## src/rtl/cell_sprite_drawer.sv

```systemverilog
// Rasterises one CELL_SIZE x CELL_SIZE board sprite into the VGA adapter write port, one pixel per clock.
// Optional build macro GRID_LINE_EN: ring pixels of empty/disk cells are drawn black as the board grid line.
module cell_sprite_drawer #(
    parameter int CELL_SIZE = 12,
    parameter int CNT_W     = 4
) (
    input  logic       clock,
    input  logic       resetn,
    input  logic       start,
    input  logic [7:0] x_base,
    input  logic [6:0] y_base,
    input  logic [1:0] select,
    output logic [7:0] vga_x,
    output logic [6:0] vga_y,
    output logic [2:0] vga_colour,
    output logic       write_en,
    output logic       busy,
    output logic       done
);

    typedef enum logic [1:0] {
        S_IDLE = 2'd0,
        S_DRAW = 2'd1,
        S_DONE = 2'd2
    } state_t;

    localparam logic [2:0] GREEN  = 3'b010;
    localparam logic [2:0] YELLOW = 3'b110;
    localparam logic [2:0] BLACK  = 3'b000;
    localparam logic [2:0] WHITE  = 3'b111;
`ifdef GRID_LINE_EN
    localparam logic [2:0] RING_C = BLACK;
`else
    localparam logic [2:0] RING_C = GREEN;
`endif

    localparam logic [CNT_W-1:0] LAST = CNT_W'(CELL_SIZE - 1);
    localparam logic [CNT_W-1:0] DLO  = CNT_W'(2);
    localparam logic [CNT_W-1:0] DHI  = CNT_W'(CELL_SIZE - 3);

    state_t           r_state, w_state;
    logic [CNT_W-1:0] r_row, r_col, w_row, w_col;
    logic [7:0]       r_xb, w_xb;
    logic [6:0]       r_yb, w_yb;
    logic [1:0]       r_sel, w_sel;
    logic [7:0]       r_vga_x, w_vga_x;
    logic [6:0]       r_vga_y, w_vga_y;
    logic [2:0]       r_colour, w_colour;
    logic             r_we, r_busy, r_done;
    logic             w_draw;

    // Disk is the inner square two pixels in from the edge with its four corners clipped.
    function automatic logic [2:0] f_colour(input logic [1:0] sel,
                                            input logic [CNT_W-1:0] row,
                                            input logic [CNT_W-1:0] col);
        logic ring, disk, corner;
        ring   = (row == '0) || (col == '0) || (row == LAST) || (col == LAST);
        disk   = (row >= DLO) && (row <= DHI) && (col >= DLO) && (col <= DHI);
        corner = ((row == DLO) || (row == DHI)) && ((col == DLO) || (col == DHI));
        if (sel == 2'd1)
            return ring ? YELLOW : GREEN;
        if (ring)
            return RING_C;
        if (sel[1] && disk && !corner)
            return sel[0] ? WHITE : BLACK;
        return GREEN;
    endfunction

    always_comb begin
        w_state = r_state;
        w_row   = r_row;
        w_col   = r_col;
        w_xb    = r_xb;
        w_yb    = r_yb;
        w_sel   = r_sel;
        case (r_state)
            S_IDLE: begin
                if (start) begin
                    w_state = S_DRAW;
                    w_row   = '0;
                    w_col   = '0;
                    w_xb    = x_base;
                    w_yb    = y_base;
                    w_sel   = select;
                end
            end
            S_DRAW: begin
                if (r_row == LAST && r_col == LAST) begin
                    w_state = S_DONE;
                    w_row   = '0;
                    w_col   = '0;
                end else if (r_col == LAST) begin
                    w_col = '0;
                    w_row = r_row + CNT_W'(1);
                end else begin
                    w_col = r_col + CNT_W'(1);
                end
            end
            S_DONE:  w_state = S_IDLE;
            default: w_state = S_IDLE;
        endcase

        // Outputs are precomputed for the pixel that will be on the port after this edge.
        w_draw   = (w_state == S_DRAW);
        w_vga_x  = w_draw ? (w_xb + 8'(w_col)) : r_vga_x;
        w_vga_y  = w_draw ? (w_yb + 7'(w_row)) : r_vga_y;
        w_colour = w_draw ? f_colour(w_sel, w_row, w_col) : r_colour;
    end

    always_ff @(posedge clock or posedge resetn) begin
        if (resetn) begin
            r_state  <= S_IDLE;
            r_row    <= '0;
            r_col    <= '0;
            r_xb     <= '0;
            r_yb     <= '0;
            r_sel    <= '0;
            r_vga_x  <= '0;
            r_vga_y  <= '0;
            r_colour <= '0;
            r_we     <= 1'b0;
            r_busy   <= 1'b0;
            r_done   <= 1'b0;
        end else begin
            r_state  <= w_state;
            r_row    <= w_row;
            r_col    <= w_col;
            r_xb     <= w_xb;
            r_yb     <= w_yb;
            r_sel    <= w_sel;
            r_vga_x  <= w_vga_x;
            r_vga_y  <= w_vga_y;
            r_colour <= w_colour;
            r_we     <= w_draw;
            r_busy   <= (w_state != S_IDLE);
            r_done   <= (w_state == S_DONE);
        end
    end

    assign vga_x      = r_vga_x;
    assign vga_y      = r_vga_y;
    assign vga_colour = r_colour;
    assign write_en   = r_we;
    assign busy       = r_busy;
    assign done       = r_done;

endmodule

```

## config.mk

```make
export PLATFORM = ihp-sg13g2
export DESIGN_NAME = cell_sprite_drawer
export DESIGN_NICKNAME = d
export VERILOG_FILES = /design/src/rtl/cell_sprite_drawer.sv
export SDC_FILE = /design/constraint.sdc
export NUM_CORES = 1
export LEC_CHECK = 0
export BUFFER_PORTS_ARGS = -buffer_cell sg13g2_buf_1
export CORE_ASPECT_RATIO = 1.5
export CORE_UTILIZATION = 45
export CTS_CLUSTER_SIZE = 5
export DETAILED_ROUTE_END_ITERATION = 12
export PLACE_DENSITY = 0.66
export SLEW_MARGIN = 25
export SYNTH_ARGS = -nofsm -noshare
export SYNTH_HDL_FRONTEND = slang
export SYNTH_SLANG_ARGS = --single-unit
```

## constraint.sdc

```tcl
create_clock -name clock -period 3.5 [get_ports clock]
set_input_delay 0.7 -clock clock [delete_from_list [all_inputs] [get_ports clock]]
set_output_delay 0.7 -clock clock [all_outputs]
set_load 0.02 [all_outputs]
```

# [Word-level counts from Yosys, hierarchy flattened]
# Index checks and enable logic that the tools add are counted.
[op_classes] add_sub_neg=4 magnitude_cmp=4 n_eq_ne=12 mux=31 n_reduce_logical=17
[op_table] operator="4-bit == test (second input constant)" n=6
[op_table] operator="3-bit two-way mux" n=8
[op_table] operator="4-bit two-way mux" n=6
[op_table] operator="8-bit two-way mux" n=2
[op_table] operator="4-bit one-hot mux with 2 select lines" n=2
[op_table] operator="7-bit two-way mux" n=2
[op_table] operator="4-bit by 1-bit adder with 4-bit output (second input constant)" n=2
[op_table] operator="8-bit by 4-bit adder with 8-bit output" n=1
[op_table] operator="4-bit by 2-bit == test with 1-bit output (second input constant)" n=2
[op_table] operator="4-bit by 2-bit greater-or-equal comparator with 1-bit output (second input constant)" n=2
[op_table] operator="4-bit less-or-equal comparator (second input constant)" n=2
[op_table] operator="4-bit logical NOT" n=2
[op_table] operator="2-bit two-way mux" n=4
[op_table] operator="7-bit by 4-bit adder with 7-bit output" n=1
[op_table] operator="1-bit logical AND" n=7
[op_table] operator="2-bit by 1-bit == test with 1-bit output (second input constant)" n=3
[op_table] operator="1-bit two-way mux" n=6
[op_table] operator="1-bit logical OR" n=5
[op_table] operator="2-bit one-hot mux with 2 select lines" n=1
[op_table] operator="2-bit == test (second input constant)" n=1
[op_table] operator="2-bit logical NOT" n=1
[op_table] operator="2-bit nonzero test" n=1
[op_table] operator="1-bit logical NOT" n=1
[word_totals] register_bits=48 input_bits=20 out_inout_bits=21 wordCells=80

# [Depth between registers and ports, before layout]
# Gate-level depths: netlist of run 1.
[logic_depth] ltp_word=16 ltp_mapped=12 ltp_nobuf=10

# [Worst setup path before layout of run 1]
# No wires, ideal clock.
[synth_timing] kind="input-to-reg" from="in start" to="reg r_vga_y[6], in the netlist vga_y[6]" setup_time_ps=125 arrival_time_ps=2019 required_ps=3375 path_slack_ps=1355 stages=9 path_buffers=0 cell_sequence="nor2b_1 > nand2_2 > a221oi_1 > a221oi_1 > o21ai_1 > nand3b_1 > a22oi_1 > mux2_1 > nor3_2"
[synth_via] elab_chain_len=3 word_cells_on_any_way=8 cone_classes="add/sub: 1; eq/ne: 1; mux: 6"
[synth_lines] element="start, declared" line_no="9" source="input logic start,"
[synth_lines] element="4-bit two-way mux, or another cell as far along" line_no="78" source="if (start) begin"
[synth_lines] element="4-bit one-hot mux with 2 select lines, or another cell as far along" line_no="76" source="case (r_state)"
[synth_lines] element="7-bit by 4-bit adder with 7-bit output / 2-bit by 1-bit == test with 1-bit output (equally long branches)" line_no="106, 104"
[synth_lines] element="end signal, assigned" line_no="132" source="r_vga_y <= w_vga_y;"
[synth_lines] element="end, declared" line_no="47" source="logic [6:0] r_vga_y, w_vga_y;"
# Parallel ways exist; a longest one is shown, timed or not.
# A chain may end at the register's enable or synchronous reset.

# [Worst setup path after layout of run 1]
[layout_timing] from="in start" to="reg r_vga_y[6], in the netlist vga_y[6]"
[layout_via] elab_chain_len=3 word_cells_on_any_way=8 cone_classes="add/sub: 1; eq/ne: 1; mux: 6"
[layout_lines] element="7-bit two-way mux" line_no="78"
[layout_lines] element="7-bit two-way mux" line_no="76"
[layout_lines] element="named net w_yb[2]" line_no="44" source="logic [6:0] r_yb, w_yb;"
[layout_lines] element="7-bit by 4-bit adder with 7-bit output" line_no="106" source="w_vga_y = w_draw ? (w_yb + 7'(w_row)) : r_vga_y;"
# The timed path passes the listed nets, and every way through them passes these cells.

==> results of run 1 <==
-- per-layer routing --
metal / GRT usage, % / part of all wire (%) / vias up
Metal3: 9.12 / 39 / 33
Metal5: 0 / 0 / -
Metal1: - / - / 1119
Metal4: 0 / 2.5 / 0
Metal2: 18.7 / 58 / 976
-- state kept, by name, indices dropped and copies added, names as in the netlist --
register,cells
busy,1
done,1
r_col,4
r_row,4
r_sel,2
r_xb,8
r_yb,7
vga_colour,3
vga_x,8
vga_y,7
write_en,1
-- where the power goes --
part	switching, mW	internal, mW	total, mW
Sequential	0.0654	0.967	1.03
Clock	0.110	0.0962	0.207
Combinational	0.357	0.263	0.620
-- cells by family (layout without fill, tap and decap cells) --
family                    count (synthesis)  after routing  share of synthesized area, %
muxes                                    18             18                          7.02
DFF                                      46             46                          48.4
buffers and inverters                    32             93                          5.27
AOI/OAI and AO/OA                        62             62                          13.4
and+or+nand+nor                          99             99                          19.6
xor gates and xnor gates                 20             20                          6.24
-- layout by cell type (no fill, tap or decap) --
master,count
inv_1,23
dfrbpq_1,46
nor3_2,2
nor2_2,1
nand4_1,6
xor2_1,4
and3_1,3
mux2_1,18
xnor2_1,16
o21ai_1,30
nor3_1,7
a21o_1,6
nor2_1,14
nor2b_1,5
nand2_1,29
nand3b_1,4
buf_1,61
nand2b_1,4
and2_1,5
nand2b_2,2
nand2_2,3
buf_4,9
a221oi_1,6
or2_1,2
or3_1,2
nand3_1,5
nor4_1,3
a21oi_1,16
a22oi_1,4
or4_1,2
-- layout make-up --
cell class | count | area (µm²) | share of cell area, %
flip-flops and latches | 46 | 2250 | 44.1
inverters | 21 | 114 | 2.24
repair buffers | 61 | 443 | 8.67
multi-input cells | 199 | 2150 | 42.2
clock buffers | 9 | 131 | 2.56
clock inverters | 2 | 10.9 | 0.213
-- worst min-delay path, delay by kind of cell (launching register included) --
family          cells  cell delay [ps]
flops               1              180
compound gates      1               40
simple gates        1               30
-- worst max path at each step --
stage	start	end	slack [ps]	cells past startpoint
2_1_floorplan	start	vga_y[6]	1360	9
5_1_grt	start	vga_y[6]	1060	10
4_1_cts	start	vga_y[6]	1180	10
3_5_place_dp	start	vga_y[6]	960	10
3_3_place_gp	start	vga_y[6]	1040	10
6_report	start	vga_y[6]	1180	10
==> out/results.ini, run 1 <==
[status]
outcome=finished clean

[min_path]
hold-path-cell-count=2
hp-start=vga_x[4]
whs_endpoint=vga_x[4]
hp-class=reg2reg

[synthesis]
ys_seq_area_share_pct=48.4
ys.flop_type=dfrbpq_1
synth_area_um2=4650
synth_fp_nets=297
yosysTopAreaCellShare_pct=48.4
yosysTopAreaCell=dfrbpq_1
synth_area_leaders=dfrbpq_1 48%, mux2_1 7.0%, o21ai_1 5.9%
synth.most_common_cell=dfrbpq_1
synth.distinct_cells=32
syn_avg_cell_area_um2=16.8
netlist_top_cells_count=46 x dfrbpq_1, 30 x o21ai_1, 29 x nand2_1
synth-seq-cells=46
synthCells=277
yosys_warnings=1

[floorplan]
row_count=32
initial_core_util_pct=46.6
taps=0
core_um2=9990
die_h_um=160
pin_count=41
fp.dieArea_um2=18800
fp.dieW_um=118

[placed_design]
placed_area_um2=4960
gp_congestion=0.482
dp_cells=327
dp_hpwl_um=6770
dp_slack_ps=957
io_buffers=40

[timing]
max_freq_ghz=0.431
maxSlewHeadroom_pct=86.5
rsz0062_at_grt=false
worstMarginPinSlew_ps=339
slew_violations=0
skew_ps=4.70
finalSetupTns_ps=0
hold_viol_final=0
finalCriticalPeriod_ps=2320
timing.final.ws_setup_ps=1180
holdWs_ps=284
setup_viol=0
finalCritPeriodShare_pct=66.2
drv_fanout=0

[route]
drt-initial-drc-count=176
ant_nets=0
drc=0
viasPerCell=6.30
vias=2128
wirelength_um=8570
metal3_length_um=3360
dr_wl_metal4_um=211
first_pass_iters=4
wl_per_cell_um=25.4
wl_metal2_um=5000

[critical_path]
reg2reg_to=vga_y[6]
slowest_stage=buf_1
worst-endpoint-arrival_ps=2420
max_stage_delay_ps=270
ff2ff_setup_slack_ps=1370
path_max_fanout=7
worst-path-buf-inv=2
path_class=in2reg
timing.rr.start=write_en
cp.required_ps=3600
crit_family=simple AND/OR/NAND/NOR gates
critPathCaptureType=flop
crit_chain=buf_1 > nand2b_1 > nor2_1 > buf_1 > mux2_1 > o21ai_1 > nand3b_1 > a22oi_1 > mux2_1 > nor3_2
worstSetupStartpointType=primary input
r2r_cells=10

[grt]
grt_pass1_vias=2161
grt_pass1_wl_um=14100
grt.overflow.total=0
grt_max_degree=9
grt_use_total_pct=6.67
antenna_found_initial=0

[clock_tree]
clock_path_buffers=2
cts_tree=built
clkTransAtPathRegs_ps=40
root_buffer=buf_4
cts_hold_buffers=0
cts_buffers=9
cts.sinks=46
clk_latency_ps=230
postCtsSetupBuffers=0
htree_levels=3
cts_resized=0

[power_and_ir_drop]
p_total_mw=1.86
ir_drop_mv=2.35
p_leak_nw=324
powerDensity_nw_per_um2=364

[final_layout]
area_delta_synth_final_pct=9.75
layout.nets=358
stdcell_count=338
stdcell_area_um2=5110
fin_util_pct=51.1
fill_cells=597
drive_above_1_share_pct=5.03
diodes=0

[job]
maxCapViolCount=0

Power figures use the tool's default switching activity.
==> inputs of run 2 (changes only) <==
Settings changed: PLACE_DENSITY 0.66 to 0.69.
Clock period 3.5 ns to 2 ns, I/O delays scaled along.
==> out/results.ini, run 2 (synthesis gave the netlist of run 1 again) <==
[clock_tree]
clkTransAtPathRegs_ps=50  ; about the same
clock_path_buffers=2  ; unchanged
cts_tree=built
cts.sinks=46  ; unchanged
htree_levels=3  ; unchanged
cts_buffers=9  ; unchanged
cts_resized=0  ; unchanged
root_buffer=buf_4
clk_latency_ps=230  ; about the same

[route]
viasPerCell=6.16  ; -2.1%
first_pass_iters=4  ; unchanged
wl_per_cell_um=24.8  ; -2.1%
wl_metal2_um=5350  ; +7.1%
ant_nets=0  ; unchanged
wirelength_um=8830  ; +3.1%
drt-initial-drc-count=168  ; -4.5%
drc=0  ; unchanged
metal3_length_um=3390  ; +1.0%
vias=2194  ; +3.1%
dr_wl_metal4_um=86  ; -59%

[final_layout]
final_cell_mix=74 x buf_1, 46 x dfrbpq_1, 30 x o21ai_1, 29 x nand2_1, 23 x inv_1
mostFrequentLayoutCell=buf_1
stdcell_area_um2=5250  ; +2.8%
drive_above_1_share_pct=6.18  ; +1.2 points
diodes=0  ; unchanged
area_delta_synth_final_pct=12.9
fill_cells=599  ; +0.34%
layout.nets=376  ; +5.0%

[critical_path]
ff2ff_setup_slack_ps=210  ; -1160 ps
crit_chain=buf_1 > nor2b_1 > nand2_2 > buf_1 > nand3_1 > o21ai_1 > o21ai_1 > buf_2 > nand2_2 > a22oi_1 > mux2_1 > nor3_2
critPathCaptureType=flop
path_max_fanout=6  ; -1
reg2reg_to=vga_y[5]
worst-endpoint-arrival_ps=1900  ; -520 ps
crit_family=simple AND/OR/NAND/NOR gates
slowest_stage=mux2_1
r2r_cells=12  ; +2
worstSetupStartpointType=primary input
timing.rr.start=r_col[0]
path_class=in2reg
max_stage_delay_ps=200  ; -70 ps
cp.required_ps=2110  ; -1490 ps
worst-path-buf-inv=3  ; +1

[power_and_ir_drop]
p_leak_nw=314  ; -3.1%
p_total_mw=3.30  ; +77%
powerDensity_nw_per_um2=628  ; +72%
ir_drop_mv=4.28  ; +82%

[grt]
antenna_found_initial=0  ; unchanged
grt.overflow.total=0  ; unchanged
grt_pass1_wl_um=14200  ; +0.77%
grt_pass1_vias=2204  ; +2.0%
grt_use_total_pct=6.81  ; +0.15 points
grt_max_degree=9  ; unchanged

[min_path]
whs_endpoint=vga_x[2]
hold-path-cell-count=2  ; unchanged
hp-start=vga_x[2]
hp-class=reg2reg

[floorplan]
fp.dieW_um=118  ; unchanged
core_um2=9990  ; unchanged
die_h_um=160  ; unchanged
fp.dieArea_um2=18800  ; unchanged
row_count=32  ; unchanged
taps=0  ; unchanged
pin_count=41  ; unchanged
initial_core_util_pct=46.6  ; unchanged

[timing]
max_freq_ghz=0.559
drv_fanout=0  ; unchanged
hold_viol_final=0  ; unchanged
finalCriticalPeriod_ps=1790
finalCritPeriodShare_pct=89.5
worstMarginPinSlew_ps=306  ; -33.1 ps
skew_ps=5.43  ; +0.731 ps
setup_viol=0  ; unchanged
rsz0062_at_grt=false
timing.final.ws_setup_ps=210  ; -972 ps
maxSlewHeadroom_pct=87.8  ; +1.3 points
slew_violations=0  ; unchanged

[placed_design]
dp_hpwl_um=7010  ; +3.6%
placed_area_um2=5100  ; +2.7%
io_buffers=40  ; unchanged
gp_congestion=0.483  ; +0.27%
dp_slack_ps=-29.4  ; -986 ps

[job]
maxCapViolCount=0  ; unchanged

[status]
outcome=finished clean

-- run 2: cell types whose count changed in the layout (fill, tap and decap cells not counted), sizes merged --
cell	previous run	this run
buf	70	88
-- run 2: how the worst max path moves through the flow --
| stage | from | endpoint | slack [ps] | cells past startpoint |
|---|---|---|---|---|
| floorplan | start | vga_y[6] | 160 | 9 |
| global placement | start | vga_y[6] | 50 | 11 |
| detailed placement | start | vga_y[6] | -30 | 11 |
| CTS | r_col[0] | vga_y[6] | 190 | 10 |
| global route | write_en | vga_x[6] | 1 | 10 |
| finish | start | vga_y[6] | 210 | 12 |
-- run 2: report_power, final --
part,internal [mW],switching (mW)
Clock,0.168,0.197
Combinational,0.484,0.636
Sequential,1.69,0.120
Total,2.34,0.953
-- run 2: worst min-delay path, stage by stage, from the launching register on --
cell and delay, ps:
dfrbpq_1 180, nand2_1 30, o21ai_1 40
-- run 2: what timing repair did --
| action | 4_1_cts | 5_1_grt |
|---|---|---|
| setup endpoints to repair | 0 | 2 |
| hold buffers | 0 | 0 |
| setup buffers | 0 | 1 |
-- run 2: per-stage QoR --
step | utilization [%] | setup TNS, ps | std cells | hold slack (ps)
finish | 52.6 | 0 | 356 | 288
global route | 52.6 | 0 | 356 | 301
CTS | 52.5 | 0 | 355 | 289
detailed placement | 51.1 | -46.9 | 344 | 276
global placement | 51.1 | 0 | 344 | 273
floorplan | - | 0 | 277 | 296
-- run 2: metal layers --
metal   vias up  GRT usage [%]  part of all wire (%)
Metal3       15           8.93                    38
Metal2     1027           19.6                    61
Metal5        -              0                     0
Metal4        0              0                  0.97
Metal1     1152              -                     -
-- run 2: final cells by class --
class / count / area [µm²] / share of cell area (%)
flip-flops and latches: 46 / 2250 / 42.9
multi-input cells: 199 / 2150 / 41.0
inverters: 21 / 114 / 2.18
clock inverters: 2 / 10.9 / 0.207
clock buffers: 9 / 131 / 2.49
repair buffers: 79 / 588 / 11.2
==> inputs of run 3 (changes only) <==
Settings changed: CELL_PAD_IN_SITES_DETAIL_PLACEMENT set to 0, CELL_PAD_IN_SITES_GLOBAL_PLACEMENT set to 1, CORE_UTILIZATION 45 to 41, PLACE_DENSITY 0.69 to unset, PLACE_DENSITY_LB_ADDON set to 0.1.
==> out/results.ini, run 3 (synthesis gave the netlist of run 1 again) <==
[grt]
grt_pass1_vias=2360  ; +7.1%
grt_max_degree=9  ; unchanged
grt.overflow.total=0  ; unchanged
grt_pass1_wl_um=15100  ; +6.3%
antenna_found_initial=0  ; unchanged
grt_use_total_pct=6.83  ; +0.012 points

[floorplan]
taps=0  ; unchanged
fp.dieW_um=122  ; +3.4%
initial_core_util_pct=41.9  ; -4.7 points
core_um2=11100  ; +11%
row_count=34  ; +6.3%
die_h_um=165  ; +3.7%
fp.dieArea_um2=20200  ; +7.2%
pin_count=41  ; unchanged

[clock_tree]
cts.sinks=46  ; unchanged
cts_hold_buffers=0  ; unchanged
root_buffer=buf_4
clk_latency_ps=240  ; about the same
htree_levels=3  ; unchanged
cts_tree=built
clkTransAtPathRegs_ps=40  ; about the same
cts_buffers=9  ; unchanged
clock_path_buffers=2  ; unchanged

[route]
wirelength_um=9320  ; +5.5%
vias=2211  ; +0.77%
dr_wl_metal4_um=111  ; +29%
metal3_length_um=3810  ; +12%
drc=0  ; unchanged
first_pass_iters=4  ; unchanged
wl_per_cell_um=25.2  ; +1.6%
wl_metal2_um=5400  ; +0.90%
viasPerCell=5.98  ; -3.0%
drt-initial-drc-count=75  ; -55%
ant_nets=0  ; unchanged

[power_and_ir_drop]
power.share.sequential_pct=54.6  ; -0.4 points
clkPwrFrac_pct=11.3  ; +0.2 points
p_comb_share_pct=34.1  ; about the same
ir_drop_mv=3.98  ; -7.0%
p_total_mw=3.31  ; +0.31%
p_sw_share_pct=28.9  ; about the same
p_leak_nw=379  ; +21%
p_int_mw=2.35  ; +0.32%
power_switching_mw=0.956  ; +0.30%
powerDensity_nw_per_um2=613  ; -2.4%

[critical_path]
worst-endpoint-arrival_ps=1900  ; about the same
worst-path-buf-inv=5  ; +2
path_class=reg2reg
worstSetupStartpointType=flop
cp.required_ps=2100  ; about the same
slowest_stage=dfrbpq_1
ff2ff_setup_slack_ps=190  ; -20 ps
crit_family=simple AND/OR/NAND/NOR gates
max_stage_delay_ps=240  ; +40 ps
path_max_fanout=8  ; +2
crit_chain=buf_1 > nand2b_1 > nor2_1 > buf_8 > buf_2 > buf_2 > buf_2 > nor2_1 > mux2_1 > nand4_1 > nand4_1 > or2_1 > o21ai_1
crit_path_frequent_cell=buf_2
critPathCaptureType=flop

[placed_design]
dp_hpwl_um=7400  ; +5.5%
dp_cells=359  ; +4.4%
gp_congestion=0.501  ; +3.7%
placed_area_um2=5250  ; +3.0%
io_buffers=40  ; unchanged

[timing]
max_freq_ghz=0.553  ; -1.1%
rsz0062_at_grt=false
slew_violations=0  ; unchanged
finalCritPeriodShare_pct=90.5  ; +0.97 points
setup_viol=0  ; unchanged
hold_viol_final=0  ; unchanged
drv_fanout=0  ; unchanged
worstMarginPinSlew_ps=236  ; -70.6 ps
maxSlewHeadroom_pct=90.6  ; +2.8 points
finalCriticalPeriod_ps=1810  ; +19.5 ps
holdWs_ps=287  ; -1.44 ps
skew_ps=9.98  ; +4.54 ps

[final_layout]
final_cell_mix=85 x buf_1, 46 x dfrbpq_1, 30 x o21ai_1, 29 x nand2_1, 23 x inv_1
area_delta_synth_final_pct=16.0
stdcell_area_um2=5400  ; +2.8%
drive_above_1_share_pct=6.76  ; +0.58 points
stdcell_count=370  ; +3.9%
fill_cells=681  ; +14%
diodes=0  ; unchanged
layout.nets=390  ; +3.7%
mostFrequentLayoutCell=buf_1

[min_path]
hp-class=reg2reg

[job]
maxCapViolCount=0  ; unchanged

[status]
outcome=finished clean

run 3: power by group through the flow:
| stage | Sequential (mW) | Combinational, mW | Clock [mW] |
|---|---|---|---|
| after detailed placement | 1.83 | 1.13 | 0 |
| after floorplan | 1.89 | 0.754 | 0 |
| after global routing | 1.84 | 1.25 | 0.421 |
| final | 1.81 | 1.13 | 0.374 |
| after CTS | 1.81 | 1.14 | 0.389 |
| after global placement | 1.83 | 1.13 | 0 |
run 3: per-layer routing:
layer,part of all wire [%],up-vias,track usage (%)
Metal1,-,1186,-
Metal2,58,989,18.1
Metal3,41,36,10.1
Metal4,1.2,0,0
Metal5,0,-,0
run 3: what timing repair did:
item	in CTS	in global routing
setup buffers	0	0
gates resized for setup	0	1
setup endpoints to repair	0	7
run 3: worst reg2reg max path: cells and delay by family (launching register included):
kind            cells  stage delay [ps]
compound gates      1               50
mux                 1              130
buf+inv             5              590
simple gates        6              660
flops               1              240
run 3: layout make-up:
class,instances,area (µm²),share of cell area [%]
sequential,46,2250,41.8
multi-input combinational,199,2150,39.9
clock buffer,9,131,2.42
timing repair buffer,93,733,13.6
inverter,21,114,2.12
clock inverter,2,10.9,0.202
run 3: worst paths after layout:
check                      cells past startpoint      from             to
min in group asynchronous                      2    resetn        r_yb[3]
hold reg to reg                                2  vga_y[2]       vga_y[2]
setup reg to reg                              13  write_en  vga_colour[0]
setup / recovery                              13  write_en  vga_colour[0]
hold / removal                                 2  vga_y[2]       vga_y[2]
max in group asynchronous                      4    resetn       r_col[1]
run 3: metrics by stage:
step	TNS [ps]	worst slack (ps)	utilization [%]
2_1_floorplan	0	155	-
3_3_place_gp	0	73.8	47.2
3_5_place_dp	-328	-69.6	47.3
4_1_cts	0	71.4	48.6
5_1_grt	0	21.8	48.6
6_report	0	190	48.6
